`config.mk`:
```
export PLATFORM = ihp-sg13g2
export DESIGN_NAME = demapper_check
export DESIGN_NICKNAME = d
export VERILOG_FILES = /design/src/rtl/demapper_check.sv
export SDC_FILE = /design/constraint.sdc
export NUM_CORES = 1
export LEC_CHECK = 0
export ABC_AREA = 1
export BUFFER_PORTS_ARGS = -buffer_cell sg13g2_buf_2
export CAP_MARGIN = 20
export CELL_PAD_IN_SITES_DETAIL_PLACEMENT = 0
export CELL_PAD_IN_SITES_GLOBAL_PLACEMENT = 1
export CORE_ASPECT_RATIO = 0.9
export CORE_MARGIN = 20
export CORE_UTILIZATION = 49
export CTS_CLUSTER_DIAMETER = 40
export DETAILED_ROUTE_END_ITERATION = 7
export GPL_ROUTABILITY_DRIVEN = 0
export PLACE_DENSITY_LB_ADDON = 0.1
export SYNTH_ARGS = -nofsm -noshare
export SYNTH_HDL_FRONTEND = slang
export SYNTH_SLANG_ARGS = --single-unit
export TNS_END_PERCENT = 20
```
`constraint.sdc`:
```
create_clock -name i_clk -period 1.4 [get_ports i_clk]
set_input_delay 0.07 -clock i_clk [delete_from_list [all_inputs] [get_ports i_clk]]
set_output_delay 0.07 -clock i_clk [all_outputs]
set_load 0.02 [all_outputs]
```
`src/rtl/demapper_check.sv`:
```
// -----------------------------------------------------------------------------
// demapper_check
//
// Purpose:
//   Frame demapper with CRC gating. Hunts for the frame alignment sequence
//   F6 F6 28 28, collects PYLD_LEN payload bytes into an internal buffer while
//   running a CRC-8 (poly 0x07, init 00, MSB first), checks the trailing CRC
//   byte and, when allowed, drains the buffered payload to the client.
//   With ARQ enabled a good frame pulses o_ack and is released; a bad frame
//   pulses o_nack and is discarded. With ARQ disabled every frame is released
//   and neither pulse is produced.
//
// Parameters:
//   PYLD_LEN            payload bytes per frame (2..256)
//
// Optional feature:
//   DEMAP_CRC_ERR_CNT_EN  when defined, o_crc_err_cnt is a saturating count of
//                         o_nack pulses; when undefined it is tied to 00.
//
// Ports:
//   i_clk               clock, rising edge active
//   i_rst_n             asynchronous active-low reset
//   i_frame_data        received frame byte
//   i_frame_data_valid  frame byte qualifier
//   o_frame_data_ready  block accepts a frame byte (low while draining)
//   o_pyld_data         verified payload byte
//   o_pyld_data_valid   payload byte qualifier
//   i_pyld_data_ready   client accepts a payload byte
//   i_arq_en            1 = CRC gating with ACK/NACK, 0 = pass-through
//   o_ack               one-cycle pulse, frame with good CRC
//   o_nack              one-cycle pulse, frame with bad CRC
//   o_crc_val           CRC computed over the last completed frame
//   o_crc_err_cnt       bad-CRC frame count (see optional feature)
// -----------------------------------------------------------------------------
module demapper_check #(
    parameter int PYLD_LEN = 16
) (
    input  logic       i_clk,
    input  logic       i_rst_n,
    input  logic [7:0] i_frame_data,
    input  logic       i_frame_data_valid,
    output logic       o_frame_data_ready,
    output logic [7:0] o_pyld_data,
    output logic       o_pyld_data_valid,
    input  logic       i_pyld_data_ready,
    input  logic       i_arq_en,
    output logic       o_ack,
    output logic       o_nack,
    output logic [7:0] o_crc_val,
    output logic [7:0] o_crc_err_cnt
);

    localparam int               PTR_W    = (PYLD_LEN > 1) ? $clog2(PYLD_LEN) : 1;
    localparam logic [PTR_W-1:0] LAST_IDX = PTR_W'(PYLD_LEN - 1);
    localparam logic [7:0]       FAS_A    = 8'hF6;   // FAS bytes 0 and 1
    localparam logic [7:0]       FAS_B    = 8'h28;   // FAS bytes 2 and 3

    typedef enum logic [1:0] {
        ST_HUNT  = 2'd0,
        ST_PYLD  = 2'd1,
        ST_CRC   = 2'd2,
        ST_DRAIN = 2'd3
    } state_e;

    // One byte of CRC-8, polynomial x^8+x^2+x+1, MSB first, no reflection.
    function automatic logic [7:0] crc8_byte(input logic [7:0] crc,
                                             input logic [7:0] data);
        logic [7:0] c;
        c = crc ^ data;
        for (int i = 0; i < 8; i++) begin
            c = c[7] ? ({c[6:0], 1'b0} ^ 8'h07) : {c[6:0], 1'b0};
        end
        return c;
    endfunction

    state_e           state_q,   state_d;
    logic [1:0]       fas_idx_q, fas_idx_d;
    logic [PTR_W-1:0] wr_ptr_q,  wr_ptr_d;
    logic [PTR_W-1:0] rd_ptr_q,  rd_ptr_d;
    logic [7:0]       crc_q,     crc_d;
    logic [7:0]       crc_val_q, crc_val_d;
    logic             ack_q,     ack_d;
    logic             nack_q,    nack_d;
    logic             mem_we;
    logic [7:0]       pyld_mem_q [PYLD_LEN];

    logic             frame_acc;
    logic             pyld_acc;
    logic [7:0]       fas_exp;

    assign o_frame_data_ready = (state_q != ST_DRAIN);
    assign o_pyld_data_valid  = (state_q == ST_DRAIN);
    // The read pointer only moves on a transfer, so data holds under backpressure.
    assign o_pyld_data        = pyld_mem_q[rd_ptr_q];
    assign o_ack              = ack_q;
    assign o_nack             = nack_q;
    assign o_crc_val          = crc_val_q;

    assign frame_acc = i_frame_data_valid && o_frame_data_ready;
    assign pyld_acc  = o_pyld_data_valid && i_pyld_data_ready;
    assign fas_exp   = fas_idx_q[1] ? FAS_B : FAS_A;

    // -------------------------------------------------------------------------
    // Next-state / datapath control
    // -------------------------------------------------------------------------
    // NOTE: every signal driven here gets a default first so no path can
    // leave it unassigned and infer a latch.
    always_comb begin
        state_d   = state_q;
        fas_idx_d = fas_idx_q;
        wr_ptr_d  = wr_ptr_q;
        rd_ptr_d  = rd_ptr_q;
        crc_d     = crc_q;
        crc_val_d = crc_val_q;
        ack_d     = 1'b0;
        nack_d    = 1'b0;
        mem_we    = 1'b0;

        unique case (state_q)
            ST_HUNT: begin
                if (frame_acc) begin
                    if (i_frame_data == fas_exp) begin
                        if (fas_idx_q == 2'd3) begin
                            fas_idx_d = 2'd0;
                            state_d   = ST_PYLD;
                        end else begin
                            fas_idx_d = fas_idx_q + 2'd1;
                        end
                    end else if (i_frame_data == FAS_A) begin
                        // An F6 arriving where 28 was expected after F6 F6
                        // still leaves F6 F6 as a valid partial match; after
                        // F6 F6 28 only the new F6 counts.
                        fas_idx_d = (fas_idx_q == 2'd2) ? 2'd2 : 2'd1;
                    end else begin
                        fas_idx_d = 2'd0;
                    end
                end
            end

            ST_PYLD: begin
                if (frame_acc) begin
                    mem_we = 1'b1;
                    crc_d  = crc8_byte(crc_q, i_frame_data);
                    if (wr_ptr_q == LAST_IDX) begin
                        wr_ptr_d = '0;
                        state_d  = ST_CRC;
                    end else begin
                        wr_ptr_d = wr_ptr_q + 1'b1;
                    end
                end
            end

            ST_CRC: begin
                if (frame_acc) begin
                    crc_val_d = crc_q;
                    // i_arq_en only matters here, so mid-frame changes are ignored.
                    if (!i_arq_en) begin
                        state_d = ST_DRAIN;
                    end else if (i_frame_data == crc_q) begin
                        ack_d   = 1'b1;
                        state_d = ST_DRAIN;
                    end else begin
                        // Bad frame: the buffer is simply never read out.
                        nack_d    = 1'b1;
                        crc_d     = 8'h00;
                        wr_ptr_d  = '0;
                        rd_ptr_d  = '0;
                        fas_idx_d = 2'd0;
                        state_d   = ST_HUNT;
                    end
                end
            end

            ST_DRAIN: begin
                if (pyld_acc) begin
                    if (rd_ptr_q == LAST_IDX) begin
                        rd_ptr_d  = '0;
                        wr_ptr_d  = '0;
                        fas_idx_d = 2'd0;
                        crc_d     = 8'h00;
                        state_d   = ST_HUNT;
                    end else begin
                        rd_ptr_d = rd_ptr_q + 1'b1;
                    end
                end
            end

            default: state_d = ST_HUNT;
        endcase
    end

    // -------------------------------------------------------------------------
    // State and control registers
    // -------------------------------------------------------------------------
    // NOTE: sequential state uses non-blocking assignments so every register
    // samples the pre-edge value of every other register.
    always_ff @(posedge i_clk or negedge i_rst_n) begin
        if (!i_rst_n) begin
            state_q   <= ST_HUNT;
            fas_idx_q <= 2'd0;
            wr_ptr_q  <= '0;
            rd_ptr_q  <= '0;
            crc_q     <= 8'h00;
            crc_val_q <= 8'h00;
            ack_q     <= 1'b0;
            nack_q    <= 1'b0;
        end else begin
            state_q   <= state_d;
            fas_idx_q <= fas_idx_d;
            wr_ptr_q  <= wr_ptr_d;
            rd_ptr_q  <= rd_ptr_d;
            crc_q     <= crc_d;
            crc_val_q <= crc_val_d;
            ack_q     <= ack_d;
            nack_q    <= nack_d;
        end
    end

    // -------------------------------------------------------------------------
    // Payload buffer
    // -------------------------------------------------------------------------
    // NOTE: the buffer has no reset; stale contents are harmless because reset
    // returns to HUNT and a new frame overwrites every entry before DRAIN.
    always_ff @(posedge i_clk) begin
        if (mem_we) begin
            pyld_mem_q[wr_ptr_q] <= i_frame_data;
        end
    end

    // -------------------------------------------------------------------------
    // Bad-CRC frame counter
    // -------------------------------------------------------------------------
`ifdef DEMAP_CRC_ERR_CNT_EN
    logic [7:0] err_cnt_q;

    always_ff @(posedge i_clk or negedge i_rst_n) begin
        if (!i_rst_n) begin
            err_cnt_q <= 8'h00;
        end else if (nack_d && (err_cnt_q != 8'hFF)) begin
            err_cnt_q <= err_cnt_q + 8'd1;
        end
    end

    assign o_crc_err_cnt = err_cnt_q;
`else
    assign o_crc_err_cnt = 8'h00;
`endif

endmodule

```
======== Yosys cells after proc, flatten, opt, wreduce, memory -nomap -nowiden ========
Memory sizes are Yosys's and may differ from the RTL's.
Index checks and enable logic that the tools add are counted.
operators by class
  order comparisons ....................... 0
  div/mod/pow operators ................... 0
  equality and inequality tests ........... 21
  multiply operators ...................... 0
  reduce and logical (&&, ||, !) cells .... 11
  shifts and indexed selects .............. 0
  multiplexer cells ....................... 59
  bitwise gates (word level) .............. 9
  add/subtract/negate cells ............... 3
operators by type and width
  kind                 count
  $mux 8               7
  $mux 2               18
  $mux 4               9
  $mux 3               8
  $not 3->3            8
  $pmux 8 s3           1
  $ne 2x2->1 const B   9
  $eq 8x8->1           2
  $reduce_and 7->1     2
  $mux 1               12
  $pmux 4 s3           1
  $add 4x1->4 const B  2
  $eq 2x2->1 const B   4
  $eq 4x4->1 const B   2
  $eq 8x8->1 const B   1
  $pmux 2 s4           1
  $pmux 4 s2           1
  $reduce_and 8->1     1
  $xor 8x8->8          1
  $pmux 2 s3           1
  $reduce_bool 3->1    2
  $reduce_and 5->1     1
  $ne 2x1->1 const B   2
  $add 2x1->2 const B  1
  5 further kinds      6
word-level totals
  bits in writable memories ............... 128
  word-level logic and storage cells ...... 112
  bits in latches ......................... 0
  memories kept ........................... 1
  bits of input ports ..................... 13
  bits in read-only memories .............. 0
  register bits after elaboration ......... 30
  output and inout port bits .............. 28
memory list
  memory      words  bits a word  read ports  clocked after memory_dff  wr ports  line  RTL
  pyld_mem_q  16     8            1           0                         1         85    logic [7:0] pyld_mem_q [PYLD_LEN];

======== Longest topological paths before layout ========
Gate-level depths: netlist of run 1.
  word-level depth ........................ 19
  depth in mapped cells ................... 11
  mapped depth without buffers ............ 10

======== Least setup slack after synthesis of run 1 ========
No wires, ideal clock.
  kind .................................... flip-flop to flip-flop
  from .................................... register state_q[1]
  to ...................................... register crc_q[1]
  required time ........................... 1283 ps
  path buffers ............................ 3
  setup time .............................. 117 ps
  period minus slack after synthesis ...... 1182 ps
  path slack .............................. 218 ps
  stages on the path, launching flop included .. 10
  data arrival time ....................... 1065 ps
  path through ............................ dfrbpq_1 > buf_2 > nand2_1 > inv_2 > o21ai_1 > and2_1 > buf_4 > nand2_2 > buf_8 > a21o_1
on the way
  cells in the longest elaborated chain, start to end .. 4
  elaborated cells between the ends (all ways) .. 15
  those cells by class .................... eq/ne: 10; mux: 1; reduce/logical: 4
RTL lines
  element                                line  RTL
  start: declaration                     76    state_e state_q, state_d;
  start signal: assignment               208   state_q <= state_d;
  $ne 2x2->1 (*)                         91    assign o_frame_data_ready = (state_q != ST_DRAIN);
  net o_frame_data_ready                 42    output logic o_frame_data_ready,
  $logic_and 1x1->1 (*)                  99    assign frame_acc = i_frame_data_valid && o_frame_data_ready;
  $ne 2x2->1 (no source line)            -
  $reduce_and 7->1 (no source line) (*)  -
  end signal: assignment                 212   crc_q <= crc_d;
  end: declaration                       80    logic [7:0] crc_q, crc_d;
The timed path passes the listed nets; every way through them passes the cells marked *.
A chain may end at the register's enable or synchronous reset.

======== Worst setup path in the final report of run 1 ========
  from .................................... register rd_ptr_q[2]
  to ...................................... output o_pyld_data[4]
on the way
  cells in the longest elaborated chain, start to end .. 1
RTL lines
  element                   line  RTL
  start: declaration        79    logic [PTR_W-1:0] rd_ptr_q, rd_ptr_d;
  start signal: assignment  211   rd_ptr_q <= rd_ptr_d;
  $mem_v2 16x8              -
  end: declaration          43    output logic [7:0] o_pyld_data,
Every way passes these cells.

==> impl_metrics.ini, run 1 <==
[grt]
antenna_found_initial = 0
grt_overflow = 0
grt_pass1_wl_um = 44500
grtUsageTotal_pct = 9.03
grt_max_degree = 17
first_global_vias = 6611

[synthesis]
yosys.area.top_type_share_pct = 55.3
ys_top_cells_by_area = dfrbpq_1 55%, o21ai_1 12%, nand2_1 9.2%, nor2_1 3.7%, a21oi_1 2.9%
ys_seq_elements = 158
yosys.area.top_type = dfrbpq_1
ys_seq_area_share_pct = 55.3
netlist_area_sq_mm = 0.0140
synth.yosys.warnings = 1
syn_avg_cell_area_sq_um = 15.9
syn-instance-count = 882
ys_types = 31

[sta]
finalWorstSetupSlack_ns = -0.118
min_period_over_period_pct = 108
rsz0062_at_grt = true
slew_viol_final = 0
final.setup_skew_ns = 0.00479
maxSlewHeadroom_pct = 86.6
hold_viol = 0
whs_ns = 0.0137
worstMarginPinSlew_ns = 0.335
drv_fanout = 1
tns_ns = -0.477
layout_min_cycle_time_ns = 1.52
setup_viol = 8
fmax_mhz = 659

[run]
maxCapViolations = 0

[critical_path]
worst_path_most_repeated_cell = buf_8
timing.rr.start = state_q[0]$_DFFE_PN0P_
r2r_end = pyld_mem_q[11][7]$_DFFE_PP_
worstPathCellList = inv_2 > buf_8 > buf_2 > nand2_1 > a22oi_1 > o21ai_1 > nor4_2 > or2_1 > buf_8
worst_r2r_path_depth = 7
cp_data_arrival_time_ns = 1.45
critical_path_class = reg2out
crit_path_start_kind = flip-flop
end_kind = primary output
reg2reg_setup_slack_ns = 0.11
slowest_stage = dfrbpq_2
worstPathRequired_ns = 1.33
cp_max_fo = 6
cp_slowest_stage_delay_ns = 0.19

[routing]
via_per_inst = 5.49
dr.first_iter.drc_count = 207
dr_wl_metal4_um = 501
detail_route.wl_per_cell_um = 25.0
drt_wl_total_um = 29400
dr.pass1.iters = 4
metal3WireLength_um = 14000
wl_metal2_um = 14900
vias = 6462
postRouteAntennaNets = 0
topRoutingLayerUsed = Metal4
drc = 0

[clock_network]
cts_tree = built
htreeDepth = 5
root_buffer = buf_8
clockBufferDepth = 3
cts_num_sinks = 158
clkLatencyLatePin_ns = 0.37
cts_buffers = 49
path_clk_slew_ns = 0.03

[pwr]
switching_share_pct = 25.5
p_sw_mw = 4.58
leakage_nw = 713
p_per_area_mw_per_mm2 = 1010
p_int_mw = 13.3
power.ir.vdd_worst_v = 0.0158
pwr-share-comb_pct = 23.7
clkPwrFrac_pct = 27.4
power_frac_seq_pct = 48.9

[worst_hold_path]
whs_path_depth = 3
min_from = i_frame_data[7]
hold_class = in2reg
worst_hold_path.endpoint = pyld_mem_q[5][7]$_DFFE_PP_

[die]
core_sq_mm = 0.0275
die_area_sq_mm = 0.0437
start_util_pct = 50.9
io_pins = 41
fp.dieW_um = 218
rows = 41
dieHeight_um = 200
tap_cells = 0

[cells_and_area]
multi_input_area_sq_mm = 0.00551
fill_cells = 1431
syn2layout_area_growth_pct = 27.1
regArea_sq_mm = 0.00775
final_cells = 1178
antenna_cells = 0
fin_nets = 1191
drive_above_1_share_pct = 15.4

[status]
status = complete, but fails checks
violations = fanout limit, setup timing

[placed_design]
dp.final_hpwl_um = 22600
io_buffers = 32
post-place-cells = 1112
through the flow:
stage	instance area (sq um)	setup WS, ns	util [%]	power, mW
after floorplan	15000	0.218	-	11.3
after global placement	15800	0.0865	57.3	12.6
after detailed placement	15800	0.110	57.3	12.7
after CTS	17700	-0.0991	64.2	17.8
after global routing	17800	-0.209	64.7	18.7
final	17800	-0.118	64.7	17.9
logic make-up after synthesis:
logic type	share of synthesized area, %
AOI/OAI and AO/OA	15.7
xor gates and xnor gates	1.97
buffers and inverters	6.27
DFF	55.3
muxes	1.04
other	0.104
and+or+nand+nor	19.7
Yosys cell counts (all sizes together):
library cell and number:
nand2 196, o21ai 180, dfrbpq 158, nor2 76, inv 59, buf 56
a21oi 45, nand3 17, nor3 17, nor4 16, xnor2 16, nand2b 10
mux2 8, a22oi 7, a21o 6, and3 3, nand3b 3, xor2 3
nor2b 2, and2 1, or2 1, tiehi 1, tielo 1
area by class of cell:
| type | instances | share of cell area, % |
|---|---|---|
| Tie cell | 136 | 5.54 |
| Sequential cell | 158 | 43.5 |
| Inverter | 59 | 1.98 |
| Clock inverter | 2 | 0.0611 |
| Multi-Input combinational cell | 607 | 31.0 |
| Clock buffer | 49 | 8.45 |
| Timing Repair Buffer | 167 | 9.50 |
metal layers:
layer   up-vias  track usage [%]
Metal1     3502                -
Metal2     2886             20.6
Metal3       74             16.0
Metal4        0            0.123
Metal5        -                0
critical path: cells and delay by family, from the launching register on:
kind                   cells  cell delay [ns]
AO/OA/AOI/OAI              2             0.24
AND/OR/NAND/NOR            3             0.34
flip-flops                 1             0.19
buffers and inverters      4             0.31
state kept, by name (all words and copies together) (netlist names):
name / cells
pyld_mem_q: 128
o_ack: 1
wr_ptr_q: 4
o_nack: 1
rd_ptr_q: 4
crc_q: 8
state_q: 2
o_crc_val: 8
fas_idx_q: 2
power groups by stage:
stage          Combinational [mW]  Sequential [mW]  Clock [mW]
2_1_floorplan                2.64             8.66           0
3_3_place_gp                 3.83             8.79           0
3_5_place_dp                 3.87             8.81           0
4_1_cts                      4.14             8.76        4.94
5_1_grt                      4.73             8.88        5.14
6_report                     4.25             8.76        4.91
what timing repair did:
item	in CTS	in global routing
endpoints found under the hold margin	6	0
setup endpoints to repair	8	15
setup buffers	6	3
hold buffers	6	0
resized for setup	51	15
pin swaps	9	13
cell usage in the layout (no fill, tap or decap), types with 7 or more instances in the layout:
cell	netlist	routed
tiehi	1	128
nor2_2	4	8
mux2_1	8	8
buf_2	16	47
xnor2_1	16	16
a21oi_1	45	42
tielo	1	8
inv_1	54	52
nor3_1	14	11
dfrbpq_1	158	154
nor2_1	72	68
nand2_2	18	20
buf_16	0	16
a22oi_1	7	7
nor4_2	0	7
o21ai_1	180	180
nand3_1	17	17
buf_4	6	13
nand2_1	178	176
nor4_1	16	9
nand2b_1	10	10
buf_8	4	48
buf_1	30	86
how the worst max path moves through the flow:
stage | start | end | slack, ns | cells past startpoint
floorplan | state_q[1]$_DFFE_PN0P_ | crc_q[1]$_DFFE_PN0P_ | 0.22 | 9
global placement | rd_ptr_q[2]$_DFFE_PN0P_ | o_pyld_data[1] | 0.09 | 7
CTS | rd_ptr_q[0]$_DFFE_PN0P_ | o_pyld_data[1] | -0.1 | 7
finish | rd_ptr_q[2]$_DFFE_PN0P_ | o_pyld_data[4] | -0.12 | 9
global route | rd_ptr_q[2]$_DFFE_PN0P_ | o_pyld_data[4] | -0.21 | 10
detailed placement | rd_ptr_q[0]$_DFFE_PN0P_ | o_pyld_data[1] | 0.11 | 7
Note: power is estimated with default switching activity, not from simulation.
==> run 2, diff against run 1 <==
--- a/config.mk
+++ b/config.mk
@@ -6,15 +6,15 @@
 export NUM_CORES = 1
 export LEC_CHECK = 0
 export ABC_AREA = 1
-export BUFFER_PORTS_ARGS = -buffer_cell sg13g2_buf_2
 export CAP_MARGIN = 20
 export CELL_PAD_IN_SITES_DETAIL_PLACEMENT = 0
 export CELL_PAD_IN_SITES_GLOBAL_PLACEMENT = 1
 export CORE_ASPECT_RATIO = 0.9
 export CORE_MARGIN = 20
-export CORE_UTILIZATION = 49
+export CORE_UTILIZATION = 50
 export CTS_CLUSTER_DIAMETER = 40
 export DETAILED_ROUTE_END_ITERATION = 7
+export DONT_BUFFER_PORTS = 1
 export GPL_ROUTABILITY_DRIVEN = 0
 export PLACE_DENSITY_LB_ADDON = 0.1
 export SYNTH_ARGS = -nofsm -noshare
==> impl_metrics.ini, run 2 (synthesized netlist as in run 1, its figures left out) <==
[pwr]
report.power.total_mw = 18.2
leakage_nw = 708
clkPwrFrac_pct = 26.9
p_int_mw = 13.5
pwr-share-comb_pct = 24.3
p_sw_mw = 4.66
p_per_area_mw_per_mm2 = 1010
switching_share_pct = 25.6
power_frac_seq_pct = 48.7
power.ir.vdd_worst_v = 0.0185

[sta]
finalWorstSetupSlack_ns = -0.123
fmax_mhz = 657
rsz0062_at_grt = true
worstMarginPinSlew_ns = 0.312
setup_viol = 8
hold_viol = 0
layout_min_cycle_time_ns = 1.52
slew_viol_final = 0
final.setup_skew_ns = 0.00641
drv_fanout = 1
min_period_over_period_pct = 109
maxSlewHeadroom_pct = 87.6

[grt]
grt_pass1_wl_um = 46800
first_global_vias = 6931
grtUsageTotal_pct = 9.55
grt_overflow = 0
antenna_found_initial = 0
grt_max_degree = 31

[routing]
drt_wl_total_um = 30700
postRouteAntennaNets = 0
dr.first_iter.drc_count = 325
vias = 6730
dr.pass1.iters = 4
drc = 0
via_per_inst = 5.79
detail_route.wl_per_cell_um = 26.4

[worst_hold_path]
hold_class = in2reg
min_from = i_frame_data_valid
whs_path_depth = 4

[cells_and_area]
largest_reg_flops = 128
largest-register = pyld_mem_q
fin_area_sq_mm = 0.0179
mostFrequentLayoutCell = o21ai_1
syn2layout_area_growth_pct = 27.7
final_cell_mix = 180 x o21ai_1, 176 x nand2_1, 155 x dfrbpq_1
drive_above_1_share_pct = 14.7
fin_nets = 1176
antenna_cells = 0

[critical_path]
end_kind = primary output
worstPathRequired_ns = 1.33
worst_r2r_path_depth = 9
timing.rr.start = rd_ptr_q[0]$_DFFE_PN0P_
cp_max_fo = 8
critical_path_class = reg2out
crit_path_start_kind = flip-flop
cp_data_arrival_time_ns = 1.45
crit_start = rd_ptr_q[2]$_DFFE_PN0P_

[clock_network]
clkLatencyLatePin_ns = 0.37
root_buffer = buf_8
cts_tree = built
clockBufferDepth = 3
path_clk_slew_ns = 0.03
htreeDepth = 5
cts_num_sinks = 158
cts_buffers = 49

[run]
maxCapViolations = 0

[die]
rows = 41
core_sq_mm = 0.0273
tap_cells = 0
fp.dieW_um = 216
die_area_sq_mm = 0.0430
io_pins = 41
start_util_pct = 51.3
dieHeight_um = 199

[status]
violations = fanout limit, setup timing
status = complete, but fails checks

[placed_design]
placed_area_sq_mm = 0.0153
io_buffers = 0
dp.final_hpwl_um = 22400
==> run 2: cell types whose count changed in the layout (fill, tap and decap cells not counted), moves of 4 or more <==
cell,previous run,this run
nor4_1,9,5
buf_2,47,26
buf_4,13,9
nor4_2,7,11
dlygate4sd3_1,6,13
==> run 2: worst paths after layout <==
path	endpoint	slack, ns
min	wr_ptr_q[3]$_DFFE_PN0P_	0.02
max	o_pyld_data[4]	-0.12
max in group asynchronous	o_crc_val[1]$_DFFE_PN0P_	0.55
min in group asynchronous	o_nack$_DFF_PN0_	0.40
min reg2reg	pyld_mem_q[0][5]$_DFFE_PP_	0.29
max reg2reg	crc_q[1]$_DFFE_PN0P_	0.05
==> run 2: area by class of cell <==
type / count / area [sq um]
Multi-Input combinational cell: 607 / 5590
Timing Repair Buffer: 152 / 1690
Inverter: 59 / 365
Sequential cell: 158 / 7750
Clock buffer: 49 / 1500
Tie cell: 136 / 987
Fill cell: 1334 / 9410
Clock inverter: 2 / 10.9
==> run 2: per-stage QoR <==
| step | setup WS, ns | hold slack, ns | setup TNS (ns) | util, % | std cells |
|---|---|---|---|---|---|
| after floorplan | 0.218 | 0.167 | 0 | - | 1016 |
| after global placement | 0.0290 | 0.175 | 0 | 56.0 | 1063 |
| after detailed placement | -0.000156 | 0.179 | -0.000156 | 56.0 | 1063 |
| after CTS | -0.111 | 0.00328 | -0.721 | 64.3 | 1142 |
| after global routing | -0.216 | 0.0173 | -1.53 | 65.5 | 1163 |
| final | -0.123 | 0.0209 | -0.682 | 65.5 | 1163 |
==> run 2: power by group through the flow <==
stage	clock [mW]	combinational, mW	sequential (mW)
2_1_floorplan	0	2.64	8.66
3_3_place_gp	0	3.49	8.85
3_5_place_dp	0	3.58	8.89
4_1_cts	4.93	4.11	8.85
5_1_grt	5.13	4.89	8.96
6_report	4.89	4.42	8.85
==> run 2: routing by layer <==
| metal | routed length, um | global-route usage [%] |
|---|---|---|
| Metal2 | 15500 | 22.9 |
| Metal3 | 14200 | 16.0 |
| Metal4 | 1080 | 0.240 |
| Metal5 | 0 | 0 |
==> run 2: worst max-delay path: stages, from the launching register on <==
cell,delay (ns)
dfrbpq_2,0.26
buf_2,0.12
buf_8,0.09
a21oi_1,0.07
a22oi_1,0.11
o21ai_1,0.11
nor4_2,0.17
or2_2,0.16
==> run 2: what timing repair did <==
action	4_1_cts	5_1_grt
hold buffers	13	0
endpoints found under the hold margin	56	0
gates resized for setup	63	30
endpoints found under the setup margin	8	63
pin swaps	13	20
setup buffers	16	16
==> run 3, diff against run 2 <==
--- a/config.mk
+++ b/config.mk
@@ -11,12 +11,12 @@
 export CELL_PAD_IN_SITES_GLOBAL_PLACEMENT = 1
 export CORE_ASPECT_RATIO = 0.9
 export CORE_MARGIN = 20
-export CORE_UTILIZATION = 50
+export CORE_UTILIZATION = 54
 export CTS_CLUSTER_DIAMETER = 40
 export DETAILED_ROUTE_END_ITERATION = 7
 export DONT_BUFFER_PORTS = 1
 export GPL_ROUTABILITY_DRIVEN = 0
-export PLACE_DENSITY_LB_ADDON = 0.1
+export PLACE_DENSITY = 0.93
 export SYNTH_ARGS = -nofsm -noshare
 export SYNTH_HDL_FRONTEND = slang
 export SYNTH_SLANG_ARGS = --single-unit
==> constraint.sdc (replaced) <==
create_clock -name i_clk -period 1.8 [get_ports i_clk]
set_input_delay 0.09 -clock i_clk [delete_from_list [all_inputs] [get_ports i_clk]]
set_output_delay 0.09 -clock i_clk [all_outputs]
set_load 0.02 [all_outputs]
==> impl_metrics.ini, run 3 (synthesized netlist as in run 1, its figures left out) <==
[clock_network]
clockBufferDepth = 3
path_clk_slew_ns = 0.03
cts_buffers = 49
htreeDepth = 5
cts_tree = built
root_buffer = buf_8
cts_num_sinks = 158
clkLatencyLatePin_ns = 0.37
cts_setup_buffers = 0

[die]
io_pins = 41
dieHeight_um = 193
start_util_pct = 56.1
die_area_sq_mm = 0.0404
tap_cells = 0
core_sq_mm = 0.0250
rows = 39
fp.dieW_um = 210

[critical_path]
critical_path_class = reg2out
endpoint = o_pyld_data[5]
slowest_stage = dfrbpq_1
reg2reg_setup_slack_ns = 0.28
worstPathCellList = inv_2 > buf_1 > buf_2 > a21oi_1 > o21ai_1 > o21ai_1 > nor2b_1 > a22oi_1
worst_r2r_path_depth = 8
end_kind = primary output
cp_max_fo = 8
worst_path_most_repeated_cell = o21ai_1
crit_start = rd_ptr_q[2]$_DFFE_PN0P_
r2r_end = crc_q[1]$_DFFE_PN0P_
timing.rr.start = rd_ptr_q[1]$_DFFE_PN0P_
cp_data_arrival_time_ns = 1.56
worstPathRequired_ns = 1.71
cp_slowest_stage_delay_ns = 0.27
crit_path_start_kind = flip-flop

[placed_design]
io_buffers = 0
dp.final_hpwl_um = 21400
placed_area_sq_mm = 0.0150

[cells_and_area]
syn2layout_area_growth_pct = 20.4
fin_area_sq_mm = 0.0169
final_util_pct = 67.5
mostFrequentLayoutCell = o21ai_1
largest_reg_flops = 128
drive_above_1_share_pct = 9.29
antenna_cells = 0
final_cell_mix = 180 x o21ai_1, 177 x nand2_1, 158 x dfrbpq_1
largest-register = pyld_mem_q
fin_nets = 1122

[sta]
rsz0062_at_grt = true
worstMarginPinSlew_ns = 0.313
layout_min_cycle_time_ns = 1.65
min_period_over_period_pct = 91.8
slew_viol_final = 0
maxSlewHeadroom_pct = 87.5
fmax_mhz = 605
hold_viol = 0
setup_viol = 0
drv_fanout = 1
final.setup_skew_ns = 0.00710

[routing]
via_per_inst = 5.82
dr.pass1.iters = 5
detail_route.wl_per_cell_um = 26.2
drt_wl_total_um = 29000
dr.first_iter.drc_count = 354
drc = 0
vias = 6455
postRouteAntennaNets = 0

[status]
status = complete, but fails checks
violations = fanout limit

[grt]
first_global_vias = 6496
antenna_found_initial = 0
grt_pass1_wl_um = 44500
grt_max_degree = 31
grtUsageTotal_pct = 9.67
grt_overflow = 0

[pwr]
power.ir.vdd_worst_v = 0.0195
p_per_area_mw_per_mm2 = 799
leakage_nw = 612

[worst_hold_path]
hold_class = in2reg
whs_path_depth = 5

[run]
maxCapViolations = 0
==> run 3: per-stage QoR <==
stage | TNS [ns] | setup WS [ns] | hold slack [ns] | std cells | power [mW]
final | 0 | 0.147 | 0.0372 | 1109 | 13.5
after global routing | -0.00292 | -0.00292 | 0.0265 | 1109 | 14.0
after CTS | 0 | 0.00364 | 0.0000292 | 1104 | 13.4
after detailed placement | 0 | 0.262 | 0.202 | 1040 | 9.53
after global placement | 0 | 0.285 | 0.200 | 1040 | 9.45
after floorplan | 0 | 0.618 | 0.187 | 1016 | 8.79
==> run 3: power breakdown <==
group	internal (mW)	switching [mW]	total, mW
Sequential	6.37	0.537	6.90
Clock	2.64	1.21	3.84
Combinational	0.989	1.73	2.72
==> run 3: area by class of cell <==
cell class                 count  area (sq um)
fill                        1201          8120
clock inverter                 2          10.9
tie                          136           987
timing repair buffer          98           875
sequential                   158          7740
multi-input combinational    607          5410
clock buffer                  49          1500
inverter                      59           339
==> run 3: timing repair <==
action / 4_1_cts / 5_1_grt
setup endpoints to repair: 7 / 8
gates resized for setup: 6 / 15
endpoints found under the hold margin: 55 / 0
hold buffers: 13 / 0
==> run 3: worst min-delay path by stage <==
stage                      startpoint                        to  slack [ns]
floorplan                     i_rst_n      crc_q[0]$_DFFE_PN0P_        0.19
global placement              i_rst_n  o_crc_val[5]$_DFFE_PN0P_        0.20
detailed placement            i_rst_n  o_crc_val[4]$_DFFE_PN0P_        0.20
CTS                   i_frame_data[3]      crc_q[5]$_DFFE_PN0P_     0.00003
global route        i_pyld_data_ready    state_q[1]$_DFFE_PN0P_        0.03
finish              i_pyld_data_ready    state_q[1]$_DFFE_PN0P_        0.04
==> run 3: routing by layer <==
| metal | vias to the layer above | share of wire [%] | routed length (um) | global-route usage (%) |
|---|---|---|---|---|
| Metal3 | 119 | 46 | 13300 | 15.8 |
| Metal5 | - | 0 | 0 | 0 |
| Metal1 | 3350 | - | - | - |
| Metal2 | 2986 | 51 | 14800 | 23.6 |
| Metal4 | 0 | 3.0 | 877 | 0.214 |
==> run 3: critical path: cells and delay by family, from the launching register on <==
kind | cells | cell delay, ns
AND/OR/NAND/NOR | 1 | 0.06
flip-flops | 1 | 0.27
AO/OA/AOI/OAI | 4 | 0.46
buffers and inverters | 3 | 0.39
